**src/rtl/instr_fetch_decode.sv**
```systemverilog
// Instruction fetch/decode front end: PC, req/ack imem fetch, IR and valid/ready issue.
// Optional IFD_INSTR_CNT_EN adds a wrapping 32-bit accepted-instruction counter (instr_cnt).
module instr_fetch_decode #(
  parameter int unsigned          PC_WIDTH     = 32,
  parameter int unsigned          OP_CODE_SIZE = 6,
  parameter int unsigned          FUNC_SIZE    = 11,
  parameter logic [PC_WIDTH-1:0]  PC_RESET     = '0,
  parameter logic [PC_WIDTH-1:0]  PC_INC       = PC_WIDTH'(4)
) (
  input  logic                    clk,
  input  logic                    rst,
  output logic                    imem_req,
  output logic [PC_WIDTH-1:0]     imem_addr,
  input  logic                    imem_ack,
  input  logic [31:0]             imem_rdata,
  output logic                    instr_valid,
  input  logic                    cu_ready,
  output logic [OP_CODE_SIZE-1:0] opcode,
  output logic [FUNC_SIZE-1:0]    func,
  output logic [4:0]              rs1,
  output logic [4:0]              rs2,
  output logic [4:0]              rd,
  output logic [15:0]             imm,
  input  logic                    redirect_valid,
  input  logic [PC_WIDTH-1:0]     redirect_pc,
  input  logic                    halt,
`ifdef IFD_INSTR_CNT_EN
  output logic [31:0]             instr_cnt,
`endif
  output logic [PC_WIDTH-1:0]     pc_out
);

  localparam logic [1:0] StIdle  = 2'd0;
  localparam logic [1:0] StFetch = 2'd1;
  localparam logic [1:0] StIssue = 2'd2;

  logic [1:0]          state_q, state_d;
  logic [PC_WIDTH-1:0] pc_q, pc_d;
  logic [PC_WIDTH-1:0] pc_out_q, pc_out_d;
  logic [31:0]         ir_q, ir_d;
  logic                accept;

  assign accept = (state_q == StIssue) && cu_ready;

  always_comb begin
    state_d  = state_q;
    pc_d     = pc_q;
    pc_out_d = pc_out_q;
    ir_d     = ir_q;
    unique case (state_q)
      StIdle: begin
        if (!halt) state_d = StFetch;
      end
      StFetch: begin
        if (imem_ack) begin
          ir_d     = imem_rdata;
          pc_out_d = pc_q;
          state_d  = StIssue;
        end
      end
      StIssue: begin
        if (accept) begin
          // Redirect is only honoured in the accept cycle; the sum wraps naturally.
          pc_d    = redirect_valid ? redirect_pc : pc_q + PC_INC;
          state_d = halt ? StIdle : StFetch;
        end
      end
      default: state_d = StIdle;
    endcase
  end

  always_ff @(posedge clk or posedge rst) begin
    if (rst) begin
      state_q  <= StIdle;
      pc_q     <= PC_RESET;
      pc_out_q <= PC_RESET;
      ir_q     <= '0;
    end else begin
      state_q  <= state_d;
      pc_q     <= pc_d;
      pc_out_q <= pc_out_d;
      ir_q     <= ir_d;
    end
  end

`ifdef IFD_INSTR_CNT_EN
  logic [31:0] cnt_q, cnt_d;

  assign cnt_d = accept ? cnt_q + 32'd1 : cnt_q;

  always_ff @(posedge clk or posedge rst) begin
    if (rst) begin
      cnt_q <= '0;
    end else begin
      cnt_q <= cnt_d;
    end
  end

  assign instr_cnt = cnt_q;
`endif

  assign imem_req    = (state_q == StFetch);
  assign instr_valid = (state_q == StIssue);
  assign imem_addr   = pc_q;
  assign pc_out      = pc_out_q;
  assign opcode      = ir_q[31 -: OP_CODE_SIZE];
  assign func        = ir_q[FUNC_SIZE-1:0];
  assign rs1         = ir_q[25:21];
  assign rs2         = ir_q[20:16];
  assign rd          = ir_q[15:11];
  assign imm         = ir_q[15:0];

endmodule

```
**config.mk**
```make
export PLATFORM = ihp-sg13g2
export DESIGN_NAME = instr_fetch_decode
export DESIGN_NICKNAME = d
export VERILOG_FILES = /design/src/rtl/instr_fetch_decode.sv
export SDC_FILE = /design/constraint.sdc
export NUM_CORES = 1
export LEC_CHECK = 0
export BUFFER_PORTS_ARGS = -buffer_cell sg13g2_buf_2
export CORE_MARGIN = 30
export CORE_UTILIZATION = 55
export CTS_BUF_LIST = sg13g2_buf_4 sg13g2_buf_8
export DETAILED_ROUTE_END_ITERATION = 6
export PLACE_DENSITY = 0.88
export SYNTH_ARGS = -nofsm -noshare
export SYNTH_HDL_FRONTEND = slang
export SYNTH_SLANG_ARGS = --single-unit
```
**constraint.sdc**
```tcl
create_clock -name clk -period 5.6 [get_ports clk]
set_input_delay 0.84 -clock clk [delete_from_list [all_inputs] [get_ports clk]]
set_output_delay 0.84 -clock clk [all_outputs]
set_load 0.03 [all_outputs]
```
==> results of run 1 <==
-- final timing paths --
check	startpoint	end	slack (ns)	depth (start not counted)
min	pc_out[26]	pc_out[26]	0.29	2
min reg2reg	pc_out[26]	pc_out[26]	0.29	2
max reg2reg	imem_addr[12]	imem_addr[21]	3.95	5
max	redirect_valid	imem_addr[21]	3.83	7
max in group asynchronous	rst	imem_addr[2]	3.95	6
min in group asynchronous	rst	pc_out[21]	0.76	2
-- cell usage in the layout, fill, tap and decap left out, drive strengths merged, types with 8 or more instances in the layout --
cell type,n
nor2b,8
dfrbpq,98
a21oi,10
o21ai,50
mux2,55
inv,28
nor2,23
buf,247
a22oi,13
nor3,11
nand4,15
nand2b,11
nand3,13
nor4,9
nand2,31
-- kinds of logic after synthesis --
family          count (synthesis)  synth area share [%]
compound gates                 83                  9.81
buf+inv                        60                  5.09
mux                            55                  11.9
simple gates                  143                  15.9
flops                          98                  57.3
-- layout make-up --
class	instances	area share, %
Clock buffer	17	3.73
Clock inverter	14	0.726
Inverter	14	0.726
Multi-Input combinational cell	281	30.0
Sequential cell	98	45.7
Timing Repair Buffer	230	19.1
-- through the flow --
step	utilization (%)	instances	hold WS [ns]	power (mW)
after floorplan	-	439	0.313	2.13
after global placement	67.5	623	0.272	2.52
after detailed placement	67.5	623	0.279	2.55
after CTS	70.6	654	0.288	2.95
after global routing	70.6	654	0.303	3.06
final	70.6	654	0.289	2.93
-- report_power, final --
group / internal [mW] / total, mW / switching [mW]
clock: 0.223 / 0.399 / 0.176
sequential: 1.36 / 1.51 / 0.157
combinational: 0.376 / 1.02 / 0.646
-- per-layer routing --
metal | track usage (%) | routed length [µm] | vias to the layer above
Metal3 | 14.5 | 10700 | 188
Metal5 | 0 | 11 | -
Metal4 | 0.211 | 950 | 2
Metal2 | 20.6 | 10600 | 1974
Metal1 | - | - | 2034
-- flip-flops by register name, summed over array words and instances (netlist names) --
signal and count:
imem_addr 32, state_q 2, pc_out 32, ir_q 32
-- tightest hold or removal path, stage by stage (launching register included) --
cell	delay (ns)
dfrbpq_1	0.18
nand2_1	0.04
o21ai_1	0.04
==> results_dict.tcl, run 1 <==
set metrics [dict create \
    critPathArrivalTime_ns 1.95 \
    nets 712 \
    p_leak_nw 352 \
    ant_nets 0 \
    period_needed_ns 1.77 \
    yosys.area.top_type_share_pct 57.3 \
    ir_worst_vdd_mv 4.47 \
    synth-seq-cells 98 \
    cts_setup_buffers 0 \
    cts_tree "done" \
    via_count 4198 \
    pre_cts_slack_ns 3.53 \
    synthFlopType "dfrbpq_1" \
    synth_area_per_cell_um2 19.1 \
    grt_overflow 0 \
    finalSetupTns_ns 0 \
    path_class "in -> reg" \
    fill_cells 649 \
    numCtsBuffers 17 \
    worstMarginPinSlew_ns 0.376 \
    dieArea_mm2 0.0336 \
    area_growth_pct 25.3 \
    antenna_found_initial 0 \
    path_buf_inv 5 \
    drc_errors 0 \
    synth_area_mm2 0.00838 \
    yosys_warnings 1 \
    fin_crit_sh_pct 31.7 \
    synth.most_common_cell "dfrbpq_1" \
    violations "max-fanout violations" \
    cts.sinks 98 \
    outcome "complete, but fails checks" \
    report.final.hold_viol_count 0 \
    max_freq_mhz 564 \
    io_pins 184 \
    initial_core_util_pct 56.4 \
    die_h_um 183 \
    routabilityCongestion 0.620 \
    synth_cell_type_count 27 \
    first_pass_iters 4 \
    antenna_cells 0 \
    core_area_mm2 0.0149 \
    via_per_inst 6.42 \
    synth_largest_area_cell "dfrbpq_1" \
    path_clk_slew_ns 0.04 \
    cts_hold_buf 0 \
    fin_ws_ns 3.83 \
    setup_viol 0 \
    hp-class "reg -> reg" \
    clk_latency_ns 0.34 \
    regArea_mm2 0.00480 \
    yosys-top-cells-count "dfrbpq_1, mux2_1, o21ai_1, buf_1, nand2_1" \
    synth_area_leaders "dfrbpq_1, mux2_1, o21ai_1" \
    max_stage_delay_ns 0.20 \
    max_slew_margin_pct 85.0 \
    powerDensity_mw_per_mm2 280 \
    final_cell_area_mm2 0.0105 \
    place_area_mm2 0.0100 \
    mappedNetlistNets 509 \
    grt_pass1_wl_um 32400 \
    drv_fanout 1 \
    port_buffers 183 \
    path_cells "buf_2, buf_1, buf_1, buf_1, buf_1, o21ai_1, a221oi_1" \
    cts_buffer_depth 2 \
    die_w_um 183 \
    slew_viol_final 0 \
    cts_resized 0 \
    h-tree-depth 4 \
    grt_max_degree 17 \
    crit_family "buffers and inverters" \
    rsz0062_at_grt "no" \
    routed_wl_um 22200 \
    dpl.hpwl_um 18500 \
    grt.total_usage_pct 8.65 \
    required_ns 5.78 \
    slowest_stage "a221oi_1" \
    synth_cells 439 \
    ys_seq_area_share_pct 57.3 \
    grt_pass1_vias 4208 \
    multiInputGateArea_mm2 0.00315 \
    drive_gt1_share_pct 31.0 \
    nWellTaps 0 \
    cts_root_buffer "buf_4" \
    crit_path_frequent_cell "buf_1" \
    drt_iter0_drc 325 \
    wire_per_inst_um 34.0 \
    maxCapViolCount 0 \
    critPathCaptureType "flip-flop" \
    startpoint_type "input port" \
    rows 32 \
    cp_max_fo 8 \
    final.setup_skew_ns 0.00548 \
]
No activity file was read; power rests on OpenSTA's default activity.
==> run 2: changes to the inputs <==
ABC_AREA = 1   (was not set)
CORE_UTILIZATION = 51   (was 55)
PLACE_DENSITY = 0.84   (was 0.88)
clock period = 1.9 ns   (was 5.6 ns; I/O delays follow)
==> results_dict.tcl, run 2 <==
set metrics [dict create \
    outcome "complete, but fails checks" \
    violations "max-fanout violations, negative setup slack" \
    report.final.hold_viol_count 0 \
    hp-class "in -> reg" \
    slowest_stage "dfrbpq_2" \
    ant_nets 0 \
    wl_metal2_um 10100 \
    hold_slack_ns 0.113 \
    final_cell_mix "buf_2, dfrbpq_1, nand2_1" \
    ys_seq_area_share_pct 60.9 \
    metal4WireLength_um 417 \
    cts.sinks 98 \
    drv_fanout 1 \
    nWellTaps 0 \
    critPathCaptureType "flip-flop" \
    ir_worst_vdd_mv 20.0 \
    critPathArrivalTime_ns 2.29 \
    worstMarginPinSlew_ns 0.443 \
    grt_max_degree 17 \
    port_buffers 183 \
    drc_errors 0 \
    h-tree-depth 4 \
    numCtsBuffers 17 \
    required_ns 2.11 \
    drt_iter0_drc 202 \
    synth_cells 436 \
    wl_metal3_um 9970 \
    dpl.hpwl_um 16900 \
    nets 743 \
    routabilityCongestion 0.596 \
    synth_largest_area_cell "dfrbpq_1" \
    fin_ws_ns -0.183 \
    synth_area_leaders "dfrbpq_1, nand2_1, mux2_1" \
    antenna_cells 0 \
    synth_comb_area_leader "simple AND/OR/NAND/NOR gates" \
    die_w_um 184 \
    area_growth_pct 30.6 \
    yosys_warnings 1 \
    multiInputGateArea_mm2 0.00257 \
    die_h_um 184 \
    crit_family "simple AND/OR/NAND/NOR gates" \
    mappedNetlistNets 506 \
    via_per_inst 5.62 \
    fill_cells 732 \
    path_class "reg -> reg" \
    place_inst 648 \
    cts_tree "done" \
    final.setup_skew_ns 0.00449 \
    finalNonFillerCells 685 \
    powerDensity_mw_per_mm2 878 \
    fin_crit_sh_pct 110 \
    max_slew_margin_pct 82.3 \
    grt_pass1_wl_um 29500 \
    synth_area_per_cell_um2 18.1 \
    synthXorXnorAreaFrac_pct 0 \
    via_count 3850 \
    setup_viol 6 \
    period_needed_ns 2.08 \
    cts_hold_buf 0 \
    synth_cell_type_count 22 \
    slew_viol_final 0 \
    muxShareOfSynthArea_pct 8.08 \
    clk_latency_ns 0.33 \
    grt_pass1_vias 4043 \
    drive_gt1_share_pct 33.3 \
    initial_core_util_pct 52.7 \
    rsz0062_at_grt "yes" \
    antenna_found_initial 0 \
    yosys.area.top_type_share_pct 60.9 \
    wire_per_inst_um 30.0 \
    layout_commonest_cell "buf_2" \
    first_pass_iters 4 \
    yosys-top-cells-count "dfrbpq_1, nand2_1, inv_1, mux2_1, o21ai_1" \
    startpoint_type "flip-flop" \
    rows 32 \
    max_stage_delay_ns 0.19 \
    synthFlopType "dfrbpq_1" \
    core_area_mm2 0.0150 \
    regArea_mm2 0.00481 \
    path_cells "nand3_1, nor3_2, nand4_1, nor3_2, nand4_1, nor3_2, nand4_1, nor3_2, nand4_1, buf_2, nor2_2, nand2_2, nor2_2, buf_2, a21oi_1, o21ai_1" \
    p_leak_nw 360 \
    path_buf_inv 2 \
    dieArea_mm2 0.0340 \
    cts_buffer_depth 2 \
    maxCapViolCount 0 \
    path_clk_slew_ns 0.04 \
    cts_root_buffer "buf_4" \
    yosys.area_share.simple_pct 15.8 \
    cp_max_fo 3 \
    grt.total_usage_pct 7.88 \
    synth_area_mm2 0.00789 \
    synth-seq-cells 98 \
    synth_compound_area_share_pct 8.31 \
    grt_overflow 0 \
    synth.most_common_cell "dfrbpq_1" \
    max_freq_mhz 480 \
    routed_wl_um 20500 \
    io_pins 184 \
]
[run 2: cell count changes after synthesis, moves of 8 or more]
| cell | delta |
|---|---|
| mux2_1 | -21 |
| nor3_1 | -9 |
| nand4_1 | -10 |
| nor2_1 | -13 |
| nand2b_1 | -10 |
| nand3_1 | +20 |
| a22oi_1 | +16 |
| buf_1 | -13 |
| nand2_1 | +66 |
| a21oi_1 | -8 |
| inv_1 | +34 |
| o21ai_1 | -16 |
[run 2: layout make-up]
| type | count | area share, % |
|---|---|---|
| Inverter | 48 | 2.64 |
| Sequential cell | 98 | 46.7 |
| Multi-Input combinational cell | 255 | 24.9 |
| Clock buffer | 17 | 3.80 |
| Clock inverter | 14 | 0.740 |
| Timing Repair Buffer | 253 | 21.2 |
[run 2: worst paths after layout]
kind,start,to,slack (ns),cells after the start
worst min register to register,pc_out[6],pc_out[6],0.29,2
min in group asynchronous,rst,ir_q[30],0.20,2
worst min-delay path,redirect_pc[0],imem_addr[0],0.11,3
max in group asynchronous,rst,imem_addr[14],1.16,4
worst max-delay path,imem_addr[3],imem_addr[29],-0.18,16
worst max register to register,imem_addr[3],imem_addr[29],-0.18,16
[run 2: cell families (layout without fill, tap and decap cells)]
logic type | after synthesis | after routing
compound gates | 66 | 66
mux | 35 | 35
simple gates | 154 | 154
buf+inv | 83 | 332
flops | 98 | 98
[run 2: timing repair]
item | 4_1_cts | 5_1_grt
endpoints found under the setup margin | 7 | 11
pin swaps | 3 | 7
setup buffers | 3 | 4
resized for setup | 6 | 7
endpoints found under the hold margin | 0 | 0
[run 2: per-layer routing]
layer | vias up | GRT usage [%] | part of all wire [%]
Metal1 | 2009 | - | -
Metal5 | - | 0 | 0
Metal3 | 66 | 13.5 | 49
Metal4 | 0 | 0.104 | 2.0
Metal2 | 1775 | 18.4 | 49
[run 2: power breakdown]
part	internal (mW)	switching, mW
registers	4.13	0.382
clock network	0.657	0.516
logic	1.20	2.17
total	5.98	3.06
[run 2: worst reg2reg max path: stages (launching register included)]
cell and delay [ns]:
dfrbpq_2 0.19, nand3_1 0.11, nor3_2 0.11, nand4_1 0.17
nor3_2 0.11, nand4_1 0.16, nor3_2 0.11, nand4_1 0.17
nor3_2 0.12, nand4_1 0.11, buf_2 0.12, nor2_2 0.08
nand2_2 0.07, nor2_2 0.07, buf_2 0.10, a21oi_1 0.06
o21ai_1 0.09
[run 2: stage by stage]
stage                     area [µm²]  power [mW]  worst slack, ns  setup TNS, ns  util [%]
after global placement          9750        7.82           -0.135         -0.575      65.1
final                          10300        9.05           -0.183         -0.707      68.8
after global routing           10300        9.45           -0.376          -2.50      68.8
after CTS                      10300        9.10           -0.185         -0.943      68.4
after detailed placement        9750        7.90           -0.234          -1.16      65.1
after floorplan                 7890        6.54           -0.396          -2.41         -
==> run 3: changes to the inputs <==
CORE_ASPECT_RATIO = 2   (was not set)
==> results_dict.tcl, run 3 (synthesized netlist as in run 2, its figures left out) <==
set metrics [dict create \
    outcome "complete, but fails checks" \
    violations "max-fanout violations, negative setup slack" \
    rr_startpoint "imem_addr[4]" \
    drv_fanout 1 \
    grt_max_degree 17 \
    pwr-share-seq_pct 49.9 \
    area_growth_pct 33.0 \
    dieArea_mm2 0.0349 \
    ir_worst_vdd_mv 8.72 \
    final_cell_area_mm2 0.0105 \
    hp-start "imem_ack" \
    report.final.hold_viol_count 0 \
    wire_per_inst_um 30.2 \
    final.setup_skew_ns 0.00439 \
    antenna_cells 0 \
    fin_crit_sh_pct 114 \
    hp-class "in -> reg" \
    rsz0062_at_grt "yes" \
    max_freq_mhz 463 \
    rows 46 \
    first_pass_iters 4 \
    finalSetupTns_ns -1.30 \
    drive_gt1_share_pct 32.1 \
    fill_cells 698 \
    routabilityCongestion 0.626 \
    max_slew_margin_pct 90.3 \
    cp_max_fo 3 \
    cts_buffer_depth 2 \
    p_leak_nw 372 \
    worstMarginPinSlew_ns 0.243 \
    die_h_um 236 \
    p_int_mw 6.04 \
    period_needed_ns 2.16 \
    reg2reg_depth 15 \
    cts_hold_buf 0 \
    maxCapViolCount 0 \
    slew_viol_final 0 \
    place_area_mm2 0.00973 \
    hold_slack_ns 0.222 \
    switchingPower_mw 3.08 \
    setup_viol 7 \
    initial_core_util_pct 51.9 \
    grt_pass1_wl_um 31300 \
    grt_pass1_vias 4139 \
    core_area_mm2 0.0152 \
    grt_overflow 0 \
    clk_latency_ns 0.23 \
    nWellTaps 0 \
    nets 768 \
    required_ns 2.01 \
    startpoint_type "flip-flop" \
    via_count 4010 \
    reg2reg_slack_ns -0.26 \
    regArea_mm2 0.00481 \
    layout_commonest_cell "buf_2" \
    powerDensity_mw_per_mm2 869 \
    fin_ws_ns -0.260 \
    path_clk_slew_ns 0.03 \
    io_pins 184 \
    ant_nets 0 \
    timing.rr.end "imem_addr[30]" \
    critPathCaptureType "flip-flop" \
    die_w_um 148 \
    dpl.hpwl_um 17600 \
    antenna_found_initial 0 \
    final_cell_mix "buf_2, dfrbpq_1, nand2_1" \
    path_class "reg -> reg" \
    grt.total_usage_pct 8.41 \
    cts_tree "done" \
    h-tree-depth 4 \
    p_comb_share_pct 37.1 \
    cts_root_buffer "buf_8" \
    routed_wl_um 21500 \
    drc_errors 0 \
    port_buffers 183 \
    p_sw_share_pct 33.8 \
    cts.sinks 98 \
    min_to "state_q[0]" \
    via_per_inst 5.65 \
    hold-path-cell-count 2 \
    numCtsBuffers 17 \
    critPathArrivalTime_ns 2.27 \
    drt_iter0_drc 247 \
    multiInputGateArea_mm2 0.00257 \
    power.share.clock_pct 13.0 \
]
run 3: cell types whose count changed in the layout (fill, tap and decap cells not counted):
| cell | previous run | this run |
|---|---|---|
| buf_4 | 2 | 0 |
| buf_1 | 63 | 90 |
| inv_2 | 3 | 5 |
| inv_1 | 58 | 57 |
| buf_8 | 16 | 17 |
| nor2_1 | 9 | 6 |
| a21oi_1 | 2 | 1 |
| nand2_1 | 91 | 94 |
| nand2_2 | 6 | 3 |
| a21oi_2 | 0 | 1 |
| buf_2 | 189 | 188 |
| nor2_2 | 2 | 5 |
| inv_4 | 1 | 0 |
run 3: metal layers:
layer	global-route usage, %	wire length, µm	part of all wire, %	up-vias
Metal1	-	-	-	2069
Metal2	21.3	10900	51	1856
Metal3	13.2	9960	46	85
Metal4	0	644	3.0	0
Metal5	0	0	0	-
run 3: timing repair:
action	4_1_cts	5_1_grt
pin swaps	2	2
setup buffers	47	7
resized for setup	10	7
endpoints found under the setup margin	7	17
run 3: worst max path at each step:
stage	from	endpoint	slack (ns)	cells past startpoint
after floorplan	imem_addr[2]	imem_addr[28]	-0.40	16
after global placement	imem_addr[3]	imem_addr[31]	-0.16	14
after detailed placement	imem_addr[3]	imem_addr[31]	-0.31	14
after CTS	imem_addr[4]	imem_addr[31]	-0.17	15
after global routing	imem_addr[4]	imem_addr[31]	-0.42	15
final	imem_addr[4]	imem_addr[30]	-0.26	15
run 3: critical path, stage by stage, from the launching register on:
cell,delay (ns)
dfrbpq_2,0.19
nand3_1,0.12
nor3_2,0.11
nand4_1,0.16
nor3_2,0.13
nand4_1,0.18
nor3_2,0.16
nand4_1,0.19
nor3_2,0.11
nand4_1,0.11
buf_2,0.12
nor3_2,0.13
nand3_1,0.12
buf_1,0.10
nand3_1,0.06
nand2_1,0.05
run 3: stage by stage:
stage,setup slack [ns],cells,utilization [%],power (mW)
floorplan,-0.396,436,-,6.54
global route,-0.422,710,69.0,9.57
detailed placement,-0.307,647,64.1,7.90
finish,-0.260,710,69.0,9.12
CTS,-0.166,725,69.6,9.21
global placement,-0.160,647,64.1,7.80
run 3: layout make-up:
cell class,count,area share (%)
inverter,48,2.58
sequential,98,45.8
multi-input combinational,255,24.6
timing repair buffer,278,22.5
clock buffer,17,3.82
clock inverter,14,0.727
run 3: power by group through the flow:
stage / combinational [mW] / sequential, mW / clock (mW)
4_1_cts: 3.44 / 4.56 / 1.21
3_3_place_gp: 3.26 / 4.54 / 0
5_1_grt: 3.64 / 4.65 / 1.29
2_1_floorplan: 1.19 / 5.35 / 0
6_report: 3.38 / 4.55 / 1.19
3_5_place_dp: 3.32 / 4.58 / 0
